### src/rtl/tv_recorder_pkg.sv
// Shared definitions for the test-vector recorder and the vector-file benches.
// Holds the FSM state encoding and the default record geometry.
package tv_recorder_pkg;

  typedef enum logic [1:0] {
    IDLE    = 2'd0,
    CAPTURE = 2'd1,
    DRAIN   = 2'd2,
    DONE    = 2'd3
  } state_t;

  localparam int TV_VEC_W  = 4;
  localparam int TV_DEPTH  = 16;
  localparam int TV_ADDR_W = $clog2(TV_DEPTH);

endpackage

### src/rtl/tv_buffer_ram.sv
// DEPTH x VEC_W register array holding captured records.
// It has a synchronous write port and an asynchronous read port.
module tv_buffer_ram #(
  parameter int VEC_W  = 4,
  parameter int DEPTH  = 16,
  parameter int ADDR_W = 4
) (
  input  logic              clk,
  input  logic              we,
  input  logic [ADDR_W-1:0] waddr,
  input  logic [VEC_W-1:0]  wdata,
  input  logic [ADDR_W-1:0] raddr,
  output logic [VEC_W-1:0]  rdata
);

  logic [DEPTH-1:0][VEC_W-1:0] mem;

  // Contents are don't-care after reset, so the array carries no reset.
  always_ff @(posedge clk) begin
    if (we) mem[waddr] <= wdata;
  end

  assign rdata = mem[raddr];

endmodule

### src/rtl/tv_recorder.sv
// Test-vector recorder: captures per-cycle sample records into a buffer, then
// streams them out over a valid/ready port in the same packed layout.
module tv_recorder
  import tv_recorder_pkg::*;
#(
  parameter int VEC_W  = TV_VEC_W,
  parameter int DEPTH  = TV_DEPTH,
  parameter int ADDR_W = TV_ADDR_W
) (
  input  logic              clk,
  input  logic              reset_n,
  input  logic              start,
  input  logic              stop,
  input  logic              sample_en,
  input  logic [VEC_W-1:0]  sample_data,
  input  logic              rd_ready,
  output logic              rd_valid,
  output logic [VEC_W-1:0]  rd_data,
  output logic              rd_last,
  output logic              busy,
  output logic              done,
  output logic [ADDR_W:0]   count,
  output logic              overflow
);

  localparam logic [ADDR_W:0] FULL = (ADDR_W+1)'(DEPTH);

  state_t            state, nxt;
  logic [ADDR_W-1:0] wr_ptr, rd_ptr;
  logic [ADDR_W:0]   cnt_nxt;
  logic [VEC_W-1:0]  ram_q;
  logic              wr_en, start_ok, xfer, is_drain, last_hit;

  assign wr_en    = (state == CAPTURE) && sample_en;
  assign cnt_nxt  = count + {{ADDR_W{1'b0}}, wr_en};
  assign start_ok = start && ((state == IDLE) || (state == DONE));
  assign is_drain = (state == DRAIN);
  assign last_hit = ({1'b0, rd_ptr} == (count - 1'b1));
  assign xfer     = is_drain && rd_ready;

  tv_buffer_ram #(.VEC_W(VEC_W), .DEPTH(DEPTH), .ADDR_W(ADDR_W)) u_ram (
    .clk   (clk),
    .we    (wr_en),
    .waddr (wr_ptr),
    .wdata (sample_data),
    .raddr (rd_ptr),
    .rdata (ram_q)
  );

  always_ff @(posedge clk or negedge reset_n) begin
    if (!reset_n) state <= IDLE;
    else          state <= nxt;
  end

  // A sample arriving together with stop is counted before the exit decision.
  always_comb begin
    nxt = state;
    case (state)
      IDLE, DONE: if (start) nxt = CAPTURE;
      CAPTURE: begin
        if (cnt_nxt == FULL)  nxt = DRAIN;
        else if (stop)        nxt = (cnt_nxt == '0) ? DONE : DRAIN;
      end
      DRAIN:      if (xfer && last_hit) nxt = DONE;
      default:    nxt = IDLE;
    endcase
  end

  always_comb begin
    rd_valid = is_drain;
    rd_last  = is_drain && last_hit;
    rd_data  = is_drain ? ram_q : '0;
    busy     = (state == CAPTURE) || is_drain;
    done     = (state == DONE);
  end

  // Start clears everything, including an overflow raised in the same cycle.
  always_ff @(posedge clk or negedge reset_n) begin
    if (!reset_n) begin
      wr_ptr   <= '0;
      rd_ptr   <= '0;
      count    <= '0;
      overflow <= 1'b0;
    end else if (start_ok) begin
      wr_ptr   <= '0;
      rd_ptr   <= '0;
      count    <= '0;
      overflow <= 1'b0;
    end else begin
      if (wr_en) begin
        wr_ptr <= wr_ptr + 1'b1;
        count  <= cnt_nxt;
      end
      if (xfer) rd_ptr <= rd_ptr + 1'b1;
      if (sample_en && ((state == DRAIN) || (state == DONE))) overflow <= 1'b1;
    end
  end

endmodule

### config.mk
export PLATFORM = ihp-sg13g2
export DESIGN_NAME = tv_recorder
export DESIGN_NICKNAME = d
export VERILOG_FILES = /design/src/rtl/tv_recorder_pkg.sv /design/src/rtl/tv_buffer_ram.sv /design/src/rtl/tv_recorder.sv
export SDC_FILE = /design/constraint.sdc
export NUM_CORES = 1
export LEC_CHECK = 0
export BUFFER_PORTS_ARGS = -buffer_cell sg13g2_buf_2
export CORE_ASPECT_RATIO = 2
export CORE_MARGIN = 30
export CORE_UTILIZATION = 30
export DETAILED_ROUTE_END_ITERATION = 6
export GPL_ROUTABILITY_DRIVEN = 1
export PLACE_DENSITY = 0.43
export SLEW_MARGIN = 20
export SYNTH_ARGS = -nofsm -noshare
export SYNTH_HDL_FRONTEND = slang
export SYNTH_SLANG_ARGS = --single-unit
### constraint.sdc
create_clock -name clk -period 1.3 [get_ports clk]
set_input_delay 0.065 -clock clk [delete_from_list [all_inputs] [get_ports clk]]
set_output_delay 0.065 -clock clk [all_outputs]
set_load 0.005 [all_outputs]
# Word level (Yosys, flattened, before mapping)
# Cells that the tools add are included.
[totals]
output_inout_bits = 14
regBits = 80
inputBits = 10
elab_cells = 73
[classes]
reduce_logical = 17
mux = 20
n_addsub = 4
n_eq_ne = 8
n_lt_le_gt_ge = 3
[op_table]
columns = ["operator", "n"]
rows = [
  ["bitwise mux 64 bit", 1],
  ["two-way mux 4 bit", 7],
  ["binary-select mux 4 bit (select 4 bit)", 1],
  ["demux 4 bit (select 4 bit)", 1],
  ["< comparator 4 x 5 -> 1 bit, second input constant", 2],
  ["two-way mux 5 bit", 2],
  ["adder 4 x 1 -> 4 bit, second input constant", 2],
  ["two-way mux 2 bit", 4],
  ["logical AND 1 bit", 7],
  ["case mux 2 bit (3 select lines)", 1],
  ["nonzero test 2 bit", 3],
  ["adder 5 x 1 -> 5 bit", 1],
  ["equality test 4 x 5 -> 1 bit", 1],
  ["equality test 5 bit, second input constant", 1],
  ["logical NOT 5 bit", 1],
  ["subtractor 5 x 1 -> 5 bit, second input constant", 1],
  ["equality test 2 bit, second input constant", 2],
  ["greater-or-equal comparator 4 x 1 -> 1 bit, second input constant", 1],
  ["logical OR 1 bit", 3],
  ["two-way mux 1 bit", 3],
  ["inequality test 3 x 2 -> 1 bit, second input constant", 1],
  ["AND reduction 3 bit", 1],
  ["equality test 2 x 1 -> 1 bit, second input constant", 1],
  ["logical NOT 2 bit", 1],
  ["3 further kinds", 3],
]

# Longest topological paths before layout
# Gate-level depths: netlist (run 1).
[depth]
depth_word = 8
mapped_depth = 6
ltp_nobuf = 6

# Modules after synthesis
# Synthesis (run 1) repeated with hierarchy kept, for this count alone.
[hier_totals]
hier_cells = 307
hier_area_um2 = 7197.5
[by_module_without_submodules]
columns = ["module", "instances", "cells_each", "area_each_um2", "seq_area_each_um2"]
rows = [
  ["tv_buffer_ram", 1, 195, 5435.8, 3135.3],
  ["tv_recorder", 1, 112, 1761.7, 783.8],
]

# Worst setup path before layout (run 1)
# OpenSTA, ideal clock, no wires.
[synth_timing]
path_type = "register to register"
start = "register state[1]"
end = "register u_ram.mem[48] in the netlist's numbering"
period_less_slack_ps = 1140
path_stages_with_launch = 6
path_buffers = 0
arrival_ps = 1018
path_slack_ps = 160
required_time_ps = 1178
setup_time_ps = 122
cell_sequence = "dfrbpq_1 > nand2b_2 > nor2_2 > nand3_1 > nor2_2 > mux2_1"
[synth_via]
elab_chain_cells = 2
[synth_rtl]
columns = ["item", "line_no", "text"]
rows = [
  ["from (decl)", "tv_recorder.sv:28", "state_t state, nxt;"],
  ["from (signal assigned)", "tv_recorder.sv:52", "else state <= nxt;"],
  ["equality test 2 x 1 -> 1 bit", "tv_recorder.sv:34", "assign wr_en = (state == CAPTURE) && sample_en;"],
  ["logical AND 1 bit", "tv_recorder.sv:34", ""],
  ["to (signal, indexed assignment)", "tv_buffer_ram.sv:20", "if (we) mem[waddr] <= wdata;"],
  ["to (decl)", "tv_buffer_ram.sv:16", "logic [DEPTH-1:0][VEC_W-1:0] mem;"],
]
# No other way between the ends.
# A chain may end at the register's enable or synchronous reset.

# Worst setup path in the final report (run 1)
[layout_timing]
start = "register rd_ptr[0]"
end = "output port rd_data[0]"
[layout_via]
elab_chain_cells = 3
[layout_rtl]
columns = ["item", "line_no", "text"]
rows = [
  ["from (decl)", "tv_recorder.sv:29", "logic [ADDR_W-1:0] wr_ptr, rd_ptr;"],
  ["from (signal assigned)", "tv_recorder.sv:94", "if (xfer) rd_ptr <= rd_ptr + 1'b1;"],
  ["binary-select mux 4 bit (select 4 bit)", "tv_buffer_ram.sv:23", "assign rdata = mem[raddr];"],
  ["two-way mux 4 bit (not written as such)", "tv_buffer_ram.sv:23", ""],
  ["two-way mux 4 bit", "tv_recorder.sv:72", "rd_data = is_drain ? ram_q : '0;"],
  ["to (decl)", "tv_recorder.sv:18", "output logic [VEC_W-1:0] rd_data,"],
]
# No other way between the ends. The select of a mux whose other input is x is not followed.

==> results of run 1 <==
[cells in the final DEF, fill, tap and decap left out, drive strengths merged, types with 2 or more instances in the layout]
| cell | Yosys | layout |
|---|---|---|
| and2 | 5 | 5 |
| or2 | 2 | 2 |
| nand2b | 6 | 6 |
| xnor2 | 3 | 3 |
| nor3 | 4 | 4 |
| tiehi | 1 | 64 |
| xor2 | 10 | 10 |
| nand2 | 8 | 8 |
| a21oi | 3 | 3 |
| nor4 | 4 | 4 |
| nand3 | 10 | 10 |
| mux4 | 20 | 20 |
| nor2 | 27 | 27 |
| mux2 | 64 | 64 |
| nor2b | 3 | 3 |
| nand4 | 3 | 3 |
| dlygate4sd3 | 0 | 6 |
| nand3b | 5 | 5 |
| o21ai | 6 | 6 |
| inv | 4 | 4 |
| buf | 14 | 96 |
| dfrbpq | 80 | 80 |
[layout make-up]
class / count / area [sq um] / area share [%]
repair buffers: 85 / 1040 / 11.2
flip-flops and latches: 80 / 3920 / 42.4
inverters: 4 / 21.8 / 0.235
clock buffers: 17 / 749 / 8.09
tie cells: 64 / 464 / 5.02
multi-input cells: 189 / 3060 / 33.1
[worst max-delay path: cells and delay by family, from the launching register on]
family,cells,cell delay (ns)
DFF,1,0.21
muxes,2,0.45
and+or+nand+nor,1,0.12
buffers and inverters,3,0.27
[final timing paths]
kind | start | end | slack (ns) | depth (start not counted)
max in group asynchronous | reset_n | count[3] | 0.65 | 3
setup reg to reg | state[0] | u_ram.mem[5] | 0.09 | 5
setup / recovery | rd_ptr[0] | rd_data[0] | -0.12 | 6
hold reg to reg | overflow | overflow | 0.28 | 2
min in group asynchronous | reset_n | count[4] | 0.33 | 2
hold / removal | sample_data[2] | u_ram.mem[22] | 0.03 | 2
[logic make-up after synthesis]
group / share of synthesized area, %
DFF: 55.2
other: 0.102
xor gates and xnor gates: 2.66
and+or+nand+nor: 11.3
buffers and inverters: 1.89
AOI/OAI and AO/OA: 1.69
muxes: 27.1
[per-layer routing]
metal   wire (microns)  track usage (%)
Metal4             381                0
Metal5               0                0
Metal3            5580             6.03
Metal2            9290             13.2
[timing repair]
| item | in CTS | in global routing |
|---|---|---|
| setup buffers | 6 | 8 |
| pin swaps | 0 | 5 |
| cloned | 0 | 0 |
| setup endpoints to repair | 5 | 24 |
| resized for setup | 18 | 17 |
| hold buffers | 6 | 0 |
| hold endpoints to repair | 11 | 0 |
[power by group]
group,switching [mW],internal [mW],total [mW]
combinational,0.461,1.11,1.57
clock,0.803,1.84,2.64
sequential,0.0757,3.42,3.49
total,1.34,6.37,7.71
[metrics by stage]
stage               util, %  setup TNS (ns)
floorplan                 -               0
global placement       34.3               0
detailed placement     34.3               0
CTS                    39.0          -0.655
global route           39.6          -0.840
finish                 39.6          -0.490
[sequential cells by signal (all words and copies together) (netlist names)]
name,count
u_ram.mem,64
count,5
rd_ptr,4
wr_ptr,4
state,2
overflow,1
==> flow_summary_export.csv, run 1 <==
group,metric,value,unit
outcome,status,"finished with violations",
outcome,violations,"max-fanout violations, negative setup slack",
power,powerDensity,832,nW/um^2
drt,drc_errors,0,
floorplan,fp.dieH,277,microns
power,total_power,7.71,mW
floorplan,n_tap_cell,0,
placed_design,port_buffers,23,
synthesis,seq_area_frac_synth,55.2,%
timing,slew_headroom,89.7,%
critical_path,worstSetupEndpointType,"primary output",
timing,setup_viol,5,
critical_path,worst_ep_required_time,1.24,ns
timing,hold_ws,0.0324,ns
timing,drv_fanout,1,
timing,slew_violations,0,
timing,fin_skew,0.00764,ns
critical_path,cpPeakStageDelay,0.25,ns
drt,num_vias,2614,
floorplan,fp.dieW,169,microns
drt,wl,15200,microns
global_route,grt-ovfl-total,0,
synthesis,yosysUniqueCellTypes,30,
floorplan,fp.coreArea,23400,sq um
timing,clock.fmax,0.704,GHz
drt,drt-initial-drc-count,99,
synthesis,synth_top_area_share,55.2,%
synthesis,synth-seq-cells,80,
global_route,gr-usage-all-layers,4.59,%
synthesis,syn_area_per_cell,24.6,sq um
synthesis,syn_area,7090,sq um
clocking,numCtsBuffers,17,
timing,timing.final.ws_setup,-0.121,ns
placed_design,gp_congestion,0.502,
finish,area_growth_syn_to_layout,30.5,%
critical_path,crit_type,"flop to primary output",
floorplan,initial_core_util,30.4,%
timing,worst_slew_pin_slew,0.258,ns
synthesis,yosysMostFrequentCell,"dfrbpq_1",
synthesis,synth.area.top_cells,"dfrbpq_1, mux2_1, mux4_1",
power,leakagePower,939,nW
finish,instances_no_fill,439,
timing,hold_viol_final,0,
clocking,clockBufferDepth,2,
finish,fill_cells,1439,
placed_design,place_area,8010,sq um
floorplan,design.die.area,46800,sq um
hold_path,hold_class,"input pin to flop",
drt,avgViaCountPerCell,5.95,
finish,fin_nets,451,
drt,firstDrtPassIters,4,
drt,final_antenna_net_count,0,
synthesis,yosys.area.top_type,"dfrbpq_1",
placed_design,hpwl,11800,microns
synthesis,synthCells,288,
global_route,grt_pass1_wl,22100,microns
critical_path,crit_slowest_cell,"mux4_1",
critical_path,crit_chain,"buf_8 > buf_2 > mux4_1 > mux4_1 > and2_2 > buf_8",
timing,period_share,109,%
drt,post_drt_wl_per_cell,34.7,microns
finish,drive_gt1_share,20.5,%
timing,fin_crit,1.42,ns
global_route,first_global_vias,2798,
power,ir_drop,9.93,mV
global_route,grt_start_max_net_pins,17,
placed_design,pre_cts_ws,0.0496,ns
flow_run,max_cap_viol_count,0,
global_route,grt_antenna_before_repair,0,
clocking,clk-insertion-delay-late,0.30,ns
placed_design,post-place-cells,403,
clocking,cts_max_level,4,
timing,rsz0062_at_grt,"yes",
clocking,clk_pin_slew_worst_paths,0.03,ns
clocking,cts_tree,"built",
finish,fin_area,9260,sq um
synthesis,synth_commonest_cells,"dfrbpq_1, mux2_1, mux4_1",
critical_path,worstPathArrival,1.36,ns
floorplan,core.rowCount,57,
critical_path,cp-start-kind,"flop",
floorplan,pin_count,24,
finish,diodes,0,
critical_path,worst-path-max-fanout,6,
synthesis,synthFlopType,"dfrbpq_1",
synthesis,synth_warnings,1,
clocking,cts_sinks,80,
clocking,root_buffer,"buf_8",
No activity file was read; power rests on OpenSTA's default activity.
==> run 2: changes to the inputs <==
- PLACE_DENSITY: 0.43 -> 0.45
==> flow_summary_export.csv, run 2 (synthesis results as in run 1) <==
group,metric,value,unit
timing,worst_slew_pin_slew,0.257,ns
clocking,clk-insertion-delay-late,0.30,ns
timing,fin_skew,0.00659,ns
timing,slew_headroom,89.8,%
drt,avgViaCountPerCell,6.13,
hold_path,whs_endpoint,"u_ram.mem[52]",
global_route,grt_pass1_wl,22000,microns
drt,wl,14900,microns
placed_design,port_buffers,23,
finish,largest_reg_flops,64,
outcome,status,"finished with violations",
placed_design,hpwl,11500,microns
hold_path,hold_class,"input pin to flop",
finish,top_register,"u_ram.mem",
critical_path,crit_type,"flop to primary output",
clocking,numCtsBuffers,17,
floorplan,core.rowCount,57,
global_route,first_global_vias,2825,
clocking,clk_pin_slew_worst_paths,0.03,ns
finish,drive_gt1_share,20.9,%
drt,firstDrtPassIters,4,
critical_path,worstPathArrival,1.27,ns
critical_path,r2r-start,"state[0]",
global_route,grt-ovfl-total,0,
clocking,cts_sinks,80,
hold_path,hold_depth,2,
flow_run,max_cap_viol_count,0,
timing,drv_fanout,1,
finish,seq_area,3930,sq um
finish,multi_input_area,3060,sq um
drt,num_vias,2642,
power,switching_power,1.27,mW
critical_path,r2r_cells,6,
critical_path,r2r_setup_slack,0.10,ns
power,pwr-share-seq,47.1,%
finish,fin_util,38.7,%
critical_path,worst_ep_required_time,1.24,ns
hold_path,worstHoldStart,"sample_data[0]",
power,powerDensity,821,nW/um^2
timing,rsz0062_at_grt,"yes",
drt,post_drt_wl_per_cell,34.5,microns
power,leakagePower,949,nW
clocking,root_buffer,"buf_8",
power,total_power,7.42,mW
critical_path,cp-start-kind,"flop",
drt,drc_errors,0,
timing,clock.fmax,0.746,GHz
power,swShare,17.2,%
global_route,grt_antenna_before_repair,0,
finish,diodes,0,
critical_path,worst-path-max-fanout,7,
drt,final_antenna_net_count,0,
power,p_int,6.14,mW
placed_design,post-place-cells,403,
placed_design,pre_cts_ws,0.0328,ns
timing,timing.final.ws_setup,-0.0397,ns
finish,fin_nets,443,
drt,drt-initial-drc-count,142,
power,ir_drop,11.2,mV
finish,fill_cells,1448,
floorplan,pin_count,24,
floorplan,initial_core_util,30.4,%
timing,slew_violations,0,
critical_path,worstSetupEndpointType,"primary output",
power,clockPowerShare,35.7,%
timing,period_share,103,%
floorplan,n_tap_cell,0,
clocking,cts_max_level,4,
power,p_comb_share,17.3,%
clocking,clockBufferDepth,2,
timing,fin_crit,1.34,ns
timing,setup_tns,-0.138,ns
floorplan,design.die.area,46800,sq um
global_route,grt_start_max_net_pins,17,
clocking,cts_tree,"built",
timing,hold_viol_final,0,
placed_design,gp_congestion,0.512,
critical_path,r2r_end,"u_ram.mem[59]",
finish,mostFrequentLayoutCells,"dfrbpq_1, mux2_1, tiehi, buf_2, buf_1",
finish,area_growth_syn_to_layout,27.4,%
timing,setup_viol,4,
finish,instances_no_fill,431,
finish,mostFrequentLayoutCell,"dfrbpq_1",
floorplan,fp.coreArea,23400,sq um
global_route,gr-usage-all-layers,4.51,%
floorplan,fp.dieW,169,microns
finish,reg_top3,"u_ram.mem (64), count (5)",
floorplan,fp.dieH,277,microns
outcome,violations,"max-fanout violations, negative setup slack",
-- run 2: changes by cell type in the layout (fill, tap and decap cells not counted), moves of 3 or more --
cell / change
buf_1: -4
buf_4: +4
buf_16: -3
buf_8: -4
-- run 2: power groups by stage --
stage | clock network (mW) | registers, mW | logic, mW
after detailed placement | 0 | 3.51 | 1.17
after global placement | 0 | 3.50 | 1.18
after global routing | 2.80 | 3.50 | 1.34
after CTS | 2.70 | 3.49 | 1.23
after floorplan | 0 | 3.45 | 0.995
final | 2.65 | 3.49 | 1.28
-- run 2: area by class of cell --
| class | instances | share of cell area (%) |
|---|---|---|
| inverters | 4 | 0.241 |
| tie cells | 64 | 5.14 |
| multi-input cells | 189 | 33.9 |
| repair buffers | 77 | 9.01 |
| clock buffers | 17 | 8.29 |
| flip-flops and latches | 80 | 43.4 |
-- run 2: how the worst max path moves through the flow --
stage                     depth (start not counted)       endpoint  slack [ns]       from
final                                             5     rd_data[0]       -0.04  rd_ptr[0]
after global placement                            7       state[1]        0.06   state[0]
after floorplan                                   5  u_ram.mem[48]        0.16   state[1]
after detailed placement                          7       state[1]        0.03   state[0]
after CTS                                         5     rd_data[0]       -0.09  rd_ptr[0]
after global routing                              5     rd_data[0]       -0.14  rd_ptr[0]
-- run 2: routing by layer --
| layer | global-route usage [%] | part of all wire, % | wire, microns | up-vias |
|---|---|---|---|---|
| Metal1 | - | - | - | 1357 |
| Metal2 | 12.9 | 61 | 9040 | 1241 |
| Metal3 | 5.92 | 37 | 5460 | 44 |
| Metal4 | 0 | 2.6 | 380 | 0 |
| Metal5 | 0 | 0 | 0 | - |
-- run 2: per-stage QoR --
stage	hold WS (ns)	cell area [sq um]
finish	0.0165	9040
global placement	0.260	8000
detailed placement	0.255	8000
global route	0.00212	9040
CTS	0.00400	8900
floorplan	0.144	7550
-- run 2: worst max-delay path, cell delays in order, from the launching register on --
cell,delay [ns]
dfrbpq_2,0.21
buf_8,0.11
mux4_1,0.27
mux4_1,0.22
and2_1,0.09
buf_2,0.08
-- run 2: repair_timing --
| action | in CTS | in global routing |
|---|---|---|
| resized for setup | 16 | 12 |
| setup endpoints to repair | 5 | 44 |
| hold buffers | 4 | 0 |
| setup buffers | 1 | 7 |
| pin swaps | 0 | 6 |
| endpoints found under the hold margin | 8 | 0 |
